`src/rtl/sample_capture_scheduler.sv`:
```
// sample_capture_scheduler
// Drives capture into a NUM_CHANNELS x SAMPLES_DEPTH x 8-bit shift-buffer bank.
// A programmable divider produces a sample tick. Each tick starts a fixed-length
// scan that visits every channel once and strobes a write for enabled channels.
// The bank has one access port. Capture writes always own it and host reads get
// the idle cycles. The block also tracks completed frames (fill) and dropped ticks
// (overrun).
// Optional build macro: SCHED_OVERRUN_CNT_EN adds an 8-bit saturating count of
// dropped ticks (overrun_cnt).
//
// Read handshake: the host raises rd_req with rd_ch and holds both until it sees
// rd_gnt. rd_gnt is a single-cycle pulse. In that cycle the bank port belongs to
// the reader, and rd_gnt_ch holds the channel that was captured. A cycle is granted
// only when no capture write is scheduled in it. While rd_req stays high, one idle
// cycle always separates consecutive grants.
module sample_capture_scheduler #(
  parameter int NUM_CHANNELS   = 14,
  parameter int SAMPLES_DEPTH  = 10,
  parameter int DIV_WIDTH      = 16,
  localparam int CH_W          = $clog2(NUM_CHANNELS),
  localparam int FILL_W        = $clog2(SAMPLES_DEPTH + 1)
) (
  input  logic                    clk,
  input  logic                    reset,
  input  logic                    en,
  input  logic [DIV_WIDTH-1:0]    period,
  input  logic [NUM_CHANNELS-1:0] ch_mask,
  input  logic                    clr,
  output logic                    wr_en,
  output logic [CH_W-1:0]         wr_ch,
  output logic                    frame_done,
  output logic [FILL_W-1:0]       fill,
  output logic                    buf_full,
  output logic                    overrun,
`ifdef SCHED_OVERRUN_CNT_EN
  output logic [7:0]              overrun_cnt,
`endif
  input  logic                    rd_req,
  input  logic [CH_W-1:0]         rd_ch,
  output logic                    rd_gnt,
  output logic [CH_W-1:0]         rd_gnt_ch,
  output logic [1:0]              fsm_state
);

  typedef enum logic [1:0] {
    ST_IDLE = 2'd0,
    ST_WAIT = 2'd1,
    ST_SCAN = 2'd2
  } state_t;

  // A scan lasts NUM_CHANNELS cycles. Allowing one more cycle keeps a tick from
  // ever landing inside a scan.
  localparam logic [DIV_WIDTH-1:0] MIN_PERIOD = DIV_WIDTH'(NUM_CHANNELS + 1);
  localparam logic [CH_W-1:0]      LAST_IDX   = CH_W'(NUM_CHANNELS - 1);
  localparam logic [FILL_W-1:0]    FULL_LEVEL = FILL_W'(SAMPLES_DEPTH);

  state_t                  state;
  logic [DIV_WIDTH-1:0]    divider;
  logic [CH_W-1:0]         idx;
  logic [NUM_CHANNELS-1:0] mask_q;
  logic                    end_q;

  logic [DIV_WIDTH-1:0]    eff_period;
  logic [DIV_WIDTH-1:0]    tick_count;
  logic                    tick;
  logic                    drop;
  logic                    wr_en_next;
  logic                    gnt_next;
  logic [FILL_W-1:0]       fill_next;

  assign fsm_state = state;

  // Next-cycle decisions: period clamp, tick detect, write/grant and fill update.
  always_comb begin
    eff_period = (period < MIN_PERIOD) ? MIN_PERIOD : period;
    tick_count = eff_period - DIV_WIDTH'(1);
    // If period is lowered while the divider is already past the new terminal
    // count, ">=" lets the divider recover on the next cycle. Without it the
    // divider would run all the way round.
    tick       = (divider >= tick_count);
    drop       = (state == ST_SCAN) && tick;
    wr_en_next = (state == ST_SCAN) && mask_q[idx];
    gnt_next   = rd_req && !rd_gnt && !wr_en_next;
    fill_next  = fill;
    if (clr) begin
      fill_next = '0;
    end else if (end_q && (fill != FULL_LEVEL)) begin
      fill_next = fill + FILL_W'(1);
    end
  end

  // Scheduler FSM, divider, scan index and all registered outputs.
  always_ff @(posedge clk) begin
    if (reset) begin
      state      <= ST_IDLE;
      divider    <= '0;
      idx        <= '0;
      mask_q     <= '0;
      end_q      <= 1'b0;
      wr_en      <= 1'b0;
      wr_ch      <= '0;
      frame_done <= 1'b0;
      fill       <= '0;
      buf_full   <= 1'b0;
      overrun    <= 1'b0;
      rd_gnt     <= 1'b0;
      rd_gnt_ch  <= '0;
    end else begin
      wr_en      <= wr_en_next;
      end_q      <= 1'b0;
      frame_done <= end_q;
      fill       <= fill_next;
      buf_full   <= (fill_next == FULL_LEVEL);
      rd_gnt     <= gnt_next;
      if (gnt_next) begin
        rd_gnt_ch <= rd_ch;
      end
      if (clr) begin
        overrun <= 1'b0;
      end else if (drop) begin
        overrun <= 1'b1;
      end

      case (state)
        ST_IDLE: begin
          divider <= '0;
          if (en) begin
            state <= ST_WAIT;
          end
        end
        ST_WAIT: begin
          if (!en) begin
            state   <= ST_IDLE;
            divider <= '0;
          end else if (tick) begin
            divider <= '0;
            mask_q  <= ch_mask;
            idx     <= '0;
            state   <= ST_SCAN;
          end else begin
            divider <= divider + DIV_WIDTH'(1);
          end
        end
        ST_SCAN: begin
          wr_ch <= idx;
          // The divider keeps running through the scan. A tick that lands here
          // is dropped and recorded as an overrun.
          if (tick) begin
            divider <= '0;
          end else begin
            divider <= divider + DIV_WIDTH'(1);
          end
          if (idx == LAST_IDX) begin
            end_q <= 1'b1;
            idx   <= '0;
            if (en) begin
              state <= ST_WAIT;
            end else begin
              state   <= ST_IDLE;
              divider <= '0;
            end
          end else begin
            idx <= idx + CH_W'(1);
          end
        end
        default: begin
          state   <= ST_IDLE;
          divider <= '0;
        end
      endcase
    end
  end

`ifdef SCHED_OVERRUN_CNT_EN
  // Saturating count of dropped ticks. It is cleared together with the sticky flag.
  always_ff @(posedge clk) begin
    if (reset || clr) begin
      overrun_cnt <= '0;
    end else if (drop && (overrun_cnt != 8'hFF)) begin
      overrun_cnt <= overrun_cnt + 8'd1;
    end
  end
`endif

endmodule

```
`config.mk`:
```
export PLATFORM = asap7
export DESIGN_NAME = sample_capture_scheduler
export DESIGN_NICKNAME = d
export VERILOG_FILES = /design/src/rtl/sample_capture_scheduler.sv
export SDC_FILE = /design/constraint.sdc
export NUM_CORES = 1
export LEC_CHECK = 0
export BUFFER_PORTS_ARGS = -buffer_cell BUFx2_ASAP7_75t_R
export CAP_MARGIN = 5
export CORE_UTILIZATION = 58
export CORNER = BC
export DETAILED_ROUTE_END_ITERATION = 6
export PLACE_DENSITY_LB_ADDON = 0.12
export SKIP_LAST_GASP = 1
export SLEW_MARGIN = 15
export SYNTH_ARGS = -nofsm -noshare
export SYNTH_HDL_FRONTEND = slang
export SYNTH_SLANG_ARGS = --single-unit
```
`constraint.sdc`:
```
# times in ps, capacitances in fF
create_clock -name clk -period 310 [get_ports clk]
set_clock_uncertainty 5 [all_clocks]
set_input_delay 0 -clock clk [delete_from_list [all_inputs] [get_ports clk]]
set_output_delay 0 -clock clk [all_outputs]
set_load 0.5 [all_outputs]
```
# Yosys cells after proc, flatten, opt, wreduce, memory -nomap -nowiden
# Index checks and enable logic that the tools add are counted.
# classes
add_sub_neg	4
n_lt_le_gt_ge	3
n_eq_ne	10
n_mux	20
bitwise_logic	1
reduce_logical	14
# op_table
cell	count
two-way mux 16 bit	4
one-hot mux 16 bit (2 select lines)	1
two-way mux 4 bit	5
adder 16 x 1 -> 16 bit (second input constant)	1
>= comparator 16 bit	1
< comparator 16 x 4 -> 1 bit (second input constant)	1
subtractor 16 x 1 -> 16 bit (second input constant)	1
AND reduction 3 bit	3
adder 4 x 1 -> 4 bit (second input constant)	2
== test 4 bit (second input constant)	2
two-way mux 2 bit	4
one-hot mux 4 bit (2 select lines)	1
!= test 2 bit (second input constant)	3
one-hot mux 2 bit (3 select lines)	1
logical AND 1 bit	5
< comparator 4 x 5 -> 1 bit (second input constant)	1
binary-select mux 1 bit (select 4 bit)	1
!= test 4 bit (second input constant)	1
OR reduction 2 bit	2
two-way mux 1 bit	3
!= test 3 bit (second input constant)	1
== test 2 x 1 -> 1 bit (second input constant)	1
== test 2 bit (second input constant)	1
logical NOT 1 bit	2
other kinds (4)	4
# totals
regBits	54
input_bits	39
out_inout_bits	19
elab_cells	65

# Longest topological paths before layout
# Gate-level depths: netlist (run 1).
# logic_depth
word_depth	8
depth_mapped	13
ltp_nobuf	9

# Worst setup path after synthesis (run 1)
# No wires, ideal clock.
# synth_path
kind	reg2reg
start	reg divider[1]
end	reg divider[14]
setup_time_ps	15.0
arrival_ps	276.8
required_time_ps	290.0
path_slack_ps	13.2
path_stages_with_launch	10
path_buffers	0
period_less_slack_ps	296.8
path_cell_list	DFFHQNx1 -> OR4x1 -> OR3x1 -> OR2x2 -> OR3x1 -> OR2x2 -> OR3x1 -> OR3x1 -> XNOR2x2 -> AND2x2
# synth_between
elab_chain_len	5
word_cells_on_any_way	6
classes_between	add/sub: 1; order compare: 1; mux: 4
# synth_lines
element	line	rtl
start, declared	58	logic [DIV_WIDTH-1:0] divider;
start signal, assigned	141	divider <= divider + DIV_WIDTH'(1);
start signal, assigned	151	divider <= divider + DIV_WIDTH'(1);
adder 16 x 1 -> 16 bit / >= comparator 16 bit (equally long branches)	141, 151, 80	
two-way mux 16 bit *	135, 148	
two-way mux 16 bit	132	if (!en) begin
two-way mux 16 bit	153	if (idx == LAST_IDX) begin
one-hot mux 16 bit (2 select lines) *	124	case (state)
# Mark *: on every way between the ends. The rest lies on a longest branch, timed or not.
# A chain may end at the register's enable or synchronous reset.

# Final worst setup path (run 1)
# layout_path
start	reg divider[14]
end	reg mask_q[6]
# layout_between
elab_chain_len	2
# layout_lines
element	line	rtl
>= comparator 16 bit	80	tick = (divider >= tick_count);
AND reduction 3 bit (no line)	-	
end signal, assigned	137	mask_q <= ch_mask;
end, declared	60	logic [NUM_CHANNELS-1:0] mask_q;
# Every way passes these cells.

==> metrics.txt, run 1 <==
die width 11.5 um; detailed placement HPWL 714 um; antenna-violating nets left 0; post-synthesis sequential area ratio 30.4%; Detailed Route Iter0 Violations 120; clock sinks 54; cell area after placement 58.2 um2; pin count of the biggest net entering global routing 26; WL/cell 1.55 um; CTS tree built; Pwr per Cell Area 7740 mW/mm2; GRT overflow 0; Slew @ Worst Pin 71.5 ps; vias in the first global route 4096; final worst-path cycle share 95.2%; Max Slew Vio Count 0; Worst Reg-to-Reg Cells 11; Remaining DRCs 0; Crit path required time 341 ps; Min-Delay Endpoint idx[0]; root buf cell BUFx2; Avg Synthesized Cell Area 0.119 um2; Fill cells 457; Die Y 11.5 um; Crit Reg-Reg Endpoint mask_q[6]; num rows 34; share of layout cells above drive strength 1 44.6%; vias per cell 6.60; DRT M2 WL 379 um; leakage power 43.1 nW; reg2reg setup slack 15 ps; total power 496 uW; status finished clean; worst path bufs/invs 3; final hold vios 0; area growth from synthesis to layout 23.7%; Core Area 86.3 um2; Synth Instances 434; total track usage 9.49%; final instance area 64.1 um2; initial core utilization 60.1%; setup bufs post-CTS 0; router iterations before antenna repair 4; minimum clock period after layout 295 ps; crit path kind reg -> reg; R2R Path Start divider[14]; Routability Congestion 0.567; max-cap violation count 0; # setup viols final 0; Yosys Warn Count 1; Ports 58; Max IR drop VDD 0.00350 V; final core occ 74.3%; Worst path slowest cell DFFHQNx2; Inserted Diodes 0; RSZ-0062 raised after global routing false; Final #Nets 608; Crit path max-delay family simple AND/OR/NAND/NOR gates; H-tree Lvls 2; crit path max fanout 12; CP startpoint kind flip-flop; Post-Syn Area 51.8 um2; total CTS buffers 5; final wirelength 988 um; M3 WL post-DR 508 um; relative slew slack 77.7%; Die ar. 131 um2; crit-path max cell delay 58 ps; cell chain of the critical path INVx1 > AND2x2 > OA211x2 > OR4x1 > NOR3x1 > AND3x2 > OA211x2 > BUFx6f > OR3x1 > OA211x2 > BUFx2; clock tree buffer depth 2; Clk pin slew, worst setup/hold paths 36 ps; setup_tns 0 ps; insertion delay to the later sink of the worst-skew pair 43 ps; highest clock rate 3.39 GHz; most frequent CP cell OA211x2; Distinct cells, synth 41; Port Buffer Count 57; #FFs+latches synth 54; Primary FF master, synth DFFHQNx1; Hold Crit Start reset; CP Capture Type flip-flop; first-pass GRT wire length 1.73 mm; M4 WL 63 um; arrival time of the worst setup path 326 ps; syn_nets 473; FFs w/ async S/R, synth 0%; Hold/Removal Path Class in -> reg; Vias 4210; Cells on Worst Hold Path 5
-- worst max-delay path by stage --
stage                      startpoint           to  slack, ps  depth (start not counted)
after CTS                 divider[14]    mask_q[6]         12                         11
after global placement     period[12]   mask_q[10]         11                         12
final                     divider[14]    mask_q[6]         15                         11
after floorplan            divider[1]  divider[14]         13                          9
after global routing      divider[14]    mask_q[6]          7                         11
after detailed placement   period[12]    mask_q[8]          5                         12
-- metrics by stage --
step	std cells	hold slack (ps)	worst slack [ps]
4_1_cts	638	0.383	11.5
2_1_floorplan	434	-9.19	13.2
5_1_grt	638	1.67	6.61
3_5_place_dp	562	7.35	5.19
3_3_place_gp	562	7.10	11.2
6_report	638	1.97	14.9
-- placed cells by master, fill, tap and decap left out, drive strengths merged --
master,n
AND2,15
AND3,27
AND4,6
AND5,4
AO21,27
AO31,2
AO32,2
AOI21,8
AOI211,6
AOI22,2
AOI221,1
BUF,161
DFFHQN,54
INV,65
NAND2,35
NAND3,7
NOR2,16
NOR3,5
OA21,9
OA211,34
OA22,1
OA221,1
OA31,1
OAI21,11
OAI22,3
OR2,12
OR3,35
OR4,11
OR5,1
XNOR2,5
XOR2,3
-- registers in the layout (all words and copies together) (netlist names) --
register and count:
overrun 1, mask_q 14, fsm_state 2, wr_ch 4, rd_gnt_ch 4, idx 4, end_q 1, wr_en 1
frame_done 1, divider 16, rd_gnt 1, fill 4, buf_full 1
-- final cells by class --
type | count | area (um2) | share of cell area (%)
tap | 68 | 1.98 | 3.09
sequential | 54 | 15.8 | 24.6
multi-input combinational | 290 | 30.9 | 48.2
clock buffer | 7 | 0.831 | 1.30
timing repair buffer | 154 | 11.8 | 18.4
inverter | 64 | 2.80 | 4.37
clock inverter | 1 | 0.0729 | 0.114
-- kinds of logic after synthesis --
group	Yosys count	share of synthesized area, %
compound gates	108	24.6
xor+xnor	8	2.48
buf+inv	90	10.0
flops	54	30.4
simple gates	174	32.5
-- layer usage --
metal  vias to the layer above  global-route usage, %  share of wire, %
M5                           2                   2.89               3.6
M4                          35                   1.92               6.4
M2                        2225                   20.9                38
M1                        1769                      -                 -
M7                           -                      0                 0
M3                         179                   20.2                51
M6                           0                      0                 0
-- Yosys cell counts, types with 2 or more instances --
library cell	n	area [um2]
AO32x1	2	0.233
AND2x2	15	1.31
DFFHQNx1	54	15.7
OR3x1	35	3.06
AOI21x1	8	0.933
OAI22x1	3	0.437
OR4x1	9	0.919
AND4x1	5	0.510
NOR3x1	5	0.802
AND3x1	26	2.27
OA21x2	9	0.919
XOR2x2	3	0.481
NAND3x1	7	1.12
NOR2x1	15	1.31
NAND2x1	34	2.97
OR2x2	12	1.05
AO21x1	26	2.27
OR4x2	2	0.233
AO31x2	2	0.467
AOI211x1	6	1.05
OAI21x1	11	1.28
OA211x2	34	3.97
INVx1	64	2.80
AND5x1	3	0.350
BUFx6f	6	0.875
XNOR2x2	5	0.802
BUFx2	18	1.31
AOI22x1	2	0.292
-- worst reg2reg max path, stage by stage, from the launching register on --
cell and delay, ps:
DFFHQNx2 58, INVx1 13, AND2x2 17, OA211x2 21, OR4x1 31, NOR3x1 19, AND3x2 28, OA211x2 29
BUFx6f 20, OR3x1 14, OA211x2 19, BUFx2 13
-- where the power goes --
| part | internal, mW | switching (mW) | leakage [nW] |
|---|---|---|---|
| Clock | 0.0682 | 0.0848 | 0.723 |
| Sequential | 0.264 | 0.00211 | 8.93 |
| Combinational | 0.0425 | 0.0347 | 33.4 |
| Total | 0.374 | 0.122 | 43.1 |
-- repair_timing --
action,4_1_cts,5_1_grt
endpoints found under the hold margin,35,0
endpoints found under the setup margin,0,2
resized for setup,0,1
hold buffers,68,0
No activity file was read; power rests on OpenSTA's default activity.
==> run 2, diff against run 1 <==
CORE_UTILIZATION = 51   (was 58)
==> metrics.txt, run 2 (same netlist as run 1, synthesis figures left out) <==
status finished clean; R2R Path Start divider[14]; sequential share of power 55.2%; final hold vios 0; CTS tree built; setup_tns 0 ps; commonest non-fill, non-tap cell in the layout BUFx2; Clock Power Share 28.8%; max-cap violation count 0; Remaining DRCs 0; GRT overflow 0; Inserted Diodes 0; area growth from synthesis to layout 24.1%; crit-path max cell delay 53 ps; Cells on Worst Hold Path 5; Port Buffer Count 57; leakage power 43.3 nW; insertion delay to the later sink of the worst-skew pair 43 ps; highest clock rate 3.41 GHz; most frequent CP cell OA211x2; Worst path slowest cell DFFHQNx2; Hold/Removal Path Class in -> reg; Min-Delay Endpoint mask_q[9]; detailed placement HPWL 743 um; M4 usage 2.03%; Crit path required time 341 ps; minimum clock period after layout 293 ps; Detailed Route Iter0 Violations 66; root buf cell BUFx2; die width 12.1 um; Final #Nets 610; vias per cell 6.52; initial core utilization 51.6%; cell chain of the critical path BUFx6f > OA211x2 > OR2x2 > OR4x1 > NOR3x1 > AND3x2 > OA211x2 > BUFx6f > OR3x1 > OA211x2 > BUFx2; final instance area 64.3 um2; num rows 37; CP startpoint kind flip-flop; sw power 120 uW; reg2reg setup slack 17 ps; antenna-violating nets left 0; crit path kind reg -> reg; final worst-path cycle share 94.6%; Core Area 100 um2; RSZ-0062 raised after global routing false; M3 usage 19.2%; CP Capture Type flip-flop; Clk pin slew, worst setup/hold paths 34 ps; final wirelength 1.01 mm; Ports 58; Reg with most FFs divider; total track usage 8.56%; Worst Reg-to-Reg Cells 11; Fill cells 550; Max IR drop VDD 0.00412 V; first-pass GRT wire length 1.71 mm; M2 Use GR 17.8%; commonest cells after routing, fill and taps aside BUFx2 (133), INVx1 (64), DFFHQNx1 (53), OR3x1 (35); Cell Int Power 361 uW; Multi-input gate area 30.9 um2; Top Registers divider x16, mask_q x14; switching share of total power 24.9%; router iterations before antenna repair 3; GRT busiest layer M3; clock sinks 54; pin count of the biggest net entering global routing 26; relative slew slack 73.8%; Routability Congestion 0.512; Seq. cell area 15.8 um2; H-tree Lvls 2; Comb pwr share 16.0%; Vias 4215; share of layout cells above drive strength 1 44.8%; max reg flops 16; Die Y 12.1 um; Hold Crit Start ch_mask[9]; cell area after placement 58.2 um2; Slew @ Worst Pin 83.8 ps; total CTS buffers 5; # setup viols final 0; Pwr per Cell Area 7480 mW/mm2; Die ar. 146 um2; clock tree buffer depth 2; crit path max fanout 15; WL/cell 1.57 um; Max Slew Vio Count 0; Crit Reg-Reg Endpoint mask_q[8]; arrival time of the worst setup path 324 ps; vias in the first global route 4011
[run 2: through the flow]
| stage | worst slack (ps) | power [mW] | instances | utilization [%] | hold WS, ps |
|---|---|---|---|---|---|
| 2_1_floorplan | 13.2 | 0.315 | 434 | - | -9.19 |
| 3_3_place_gp | 9.97 | 0.337 | 566 | 58.0 | 6.68 |
| 3_5_place_dp | 8.50 | 0.338 | 566 | 58.0 | 6.93 |
| 4_1_cts | 4.73 | 0.481 | 644 | 63.8 | 3.32 |
| 5_1_grt | 7.28 | 0.493 | 646 | 64.1 | 2.45 |
| 6_report | 16.9 | 0.481 | 646 | 64.1 | 5.10 |
[run 2: timing repair]
action                                 4_1_cts  5_1_grt
gates resized for setup                      0        1
setup buffers                                0        2
hold buffers                                70        0
setup endpoints to repair                    0       13
endpoints found under the hold margin       35        0
[run 2: area by class of cell]
type | instances | area share [%]
Inverter | 64 | 4.35
Tap cell | 74 | 3.36
Sequential cell | 54 | 24.5
Clock buffer | 8 | 1.22
Timing Repair Buffer | 156 | 18.5
Multi-Input combinational cell | 290 | 48.0
[run 2: routing by layer]
metal / part of all wire (%) / routed length (um)
M2: 38 / 385
M3: 53 / 537
M4: 6.0 / 61
M5: 2.6 / 26
M6: 0 / 0
M7: 0 / 0
[run 2: worst max-delay path by stage]
stage / start / endpoint / slack, ps / cells past startpoint
2_1_floorplan: divider[1] / divider[14] / 13 / 9
3_3_place_gp: period[8] / mask_q[10] / 10 / 12
3_5_place_dp: period[12] / mask_q[12] / 9 / 12
4_1_cts: divider[14] / mask_q[12] / 5 / 11
5_1_grt: divider[14] / mask_q[8] / 7 / 11
6_report: divider[14] / mask_q[8] / 17 / 11
[run 2: critical path, delay by kind of cell, from the launching register on]
family | cells | cell delay, ps
compound gates | 3 | 65
buf+inv | 3 | 49
simple gates | 5 | 108
flops | 1 | 53
[run 2: power by group through the flow]
stage	clock (mW)	sequential (mW)	combinational, mW
final	0.138	0.266	0.0771
after global routing	0.146	0.266	0.0806
after detailed placement	0	0.276	0.0618
after global placement	0	0.276	0.0612
after CTS	0.139	0.266	0.0769
after floorplan	0	0.275	0.0400
==> run 3, diff against run 2 <==
CORE_ASPECT_RATIO = 1.75   (was unset)
==> metrics.txt, run 3 (same netlist as run 1, synthesis figures left out) <==
Reg with most FFs divider; Routability Congestion 0.555; setup bufs post-CTS 0; commonest non-fill, non-tap cell in the layout BUFx2; total power 516 uW; final worst-path cycle share 96.0%; Crit path max-delay family simple AND/OR/NAND/NOR gates; CP Capture Type flip-flop; highest clock rate 3.36 GHz; commonest cells after routing, fill and taps aside BUFx2 (127), INVx1 (64), DFFHQNx1 (53), OR3x1 (35); RSZ-0062 raised after global routing false; area growth from synthesis to layout 24.7%; Comb pwr share 14.6%; first-pass GRT wire length 1.70 mm; final hold vios 0; Detailed Route Iter0 Violations 67; insertion delay to the later sink of the worst-skew pair 45 ps; Cell Int Power 391 uW; H-tree Lvls 2; R2R Path Start divider[14]; Cells on Worst Hold Path 5; total CTS buffers 5; detailed placement HPWL 772 um; crit path kind reg -> reg; Hold/Removal Path Class in -> reg; max-cap violation count 0; Critical Path Sink mask_q[7]; crit path max fanout 15; final wirelength 1.03 mm; GRT overflow 0; clock tree buffer depth 2; clock sinks 54; Max Slew Vio Count 0; switching share of total power 24.2%; Seq. cell area 15.8 um2; WL/cell 1.55 um; sw power 125 uW; pin count of the biggest net entering global routing 26; # setup viols final 0; minimum clock period after layout 298 ps; CTS tree built; reg2reg setup slack 12 ps; Fill cells 585; Die Y 15.3 um; Max IR drop VDD 0.00298 V; arrival time of the worst setup path 330 ps; Worst Reg-to-Reg Cells 11; CP startpoint kind flip-flop; Clk pin slew, worst setup/hold paths 22 ps; leakage power 42.9 nW; root buf cell BUFx4; Top Registers divider x16, mask_q x14; Crit Reg-Reg Endpoint mask_q[7]; uppermost layer routed M5; vias per cell 6.27; Core Area 100 um2; Critical Path Stages 11; vias in the first global route 4250; cell chain of the critical path INVx1 > AND2x2 > OA211x2 > OR4x1 > NOR3x1 > AND3x2 > OA211x2 > BUFx6f > OR3x1 > OA211x2 > BUFx2; final core occ 64.6%; Crit path required time 343 ps; router iterations before antenna repair 3; num rows 49; M4 WL 60 um; relative slew slack 74.1%; max reg flops 16; most frequent CP cell OA211x2; antenna-violating nets left 0; Pwr per Cell Area 7990 mW/mm2; Inserted Diodes 0; Placed Cells 585; Worst path slowest cell DFFHQNx2; Ports 58; worst path bufs/invs 3; Port Buffer Count 57; setup_tns 0 ps; initial core utilization 51.8%; Final #Nets 602; die width 9.62 um; crit-path max cell delay 56 ps; post-route insts no fill 662; DRT M2 WL 327 um; sequential share of power 51.3%; M3 WL post-DR 607 um; share of layout cells above drive strength 1 44.0%; Remaining DRCs 0; Slew @ Worst Pin 82.7 ps; Clock Power Share 34.1%; Worst Setup SP divider[14]; Multi-input gate area 30.9 um2; Die ar. 147 um2; total track usage 8.89%; status finished clean; Vias 4149
-- run 3: cell types whose count changed in the layout (fill, tap and decap cells not counted) --
cell	delta
INVx3	+1
BUFx4f	-1
BUFx2	-6
BUFx12	-1
BUFx3	-7
BUFx4	+5
BUFx24	+1
-- run 3: per-stage QoR --
stage / hold WS, ps / instance area (um2) / setup WS, ps
6_report: 2.98 / 64.6 / 12.3
5_1_grt: 1.97 / 64.6 / 4.62
4_1_cts: 0.944 / 64.6 / 6.69
3_5_place_dp: 6.62 / 58.5 / 7.50
3_3_place_gp: 6.68 / 58.5 / 10.9
2_1_floorplan: -9.19 / 51.8 / 13.2
-- run 3: worst reg2reg max path, stage by stage, from the launching register on --
cell and delay [ps]:
DFFHQNx2 56, INVx1 19, AND2x2 19, OA211x2 21, OR4x1 31, NOR3x1 19, AND3x2 28, OA211x2 26
BUFx6f 18, OR3x1 18, OA211x2 19, BUFx2 13
-- run 3: final cells by class --
cell class | instances | area share [%]
timing repair buffer | 148 | 17.4
clock buffer | 7 | 1.58
multi-input combinational | 290 | 47.8
tap | 98 | 4.42
clock inverter | 1 | 0.113
inverter | 64 | 4.33
sequential | 54 | 24.4
-- run 3: how the worst min path moves through the flow --
| stage | end | start |
|---|---|---|
| 3_3_place_gp | overrun | clr |
| 2_1_floorplan | overrun | clr |
| 3_5_place_dp | overrun | clr |
| 6_report | idx[0] | reset |
| 5_1_grt | idx[1] | reset |
| 4_1_cts | idx[1] | reset |
-- run 3: what timing repair did --
| action | 4_1_cts | 5_1_grt |
|---|---|---|
| gates resized for setup | 0 | 1 |
| endpoints found under the setup margin | 0 | 14 |
| hold endpoints to repair | 35 | 0 |
| hold buffers | 69 | 0 |
-- run 3: power groups by stage --
stage,Sequential [mW],Clock (mW),Combinational [mW]
global placement,0.276,0,0.0600
global route,0.265,0.184,0.0786
floorplan,0.275,0,0.0400
CTS,0.265,0.178,0.0752
detailed placement,0.276,0,0.0604
finish,0.265,0.176,0.0753
-- run 3: routing by layer --
metal,up-vias,GRT usage [%]
M1,1757,-
M2,2210,14.9
M3,145,22.3
M4,37,2.38
M5,0,2.61
M6,0,0
M7,-,0
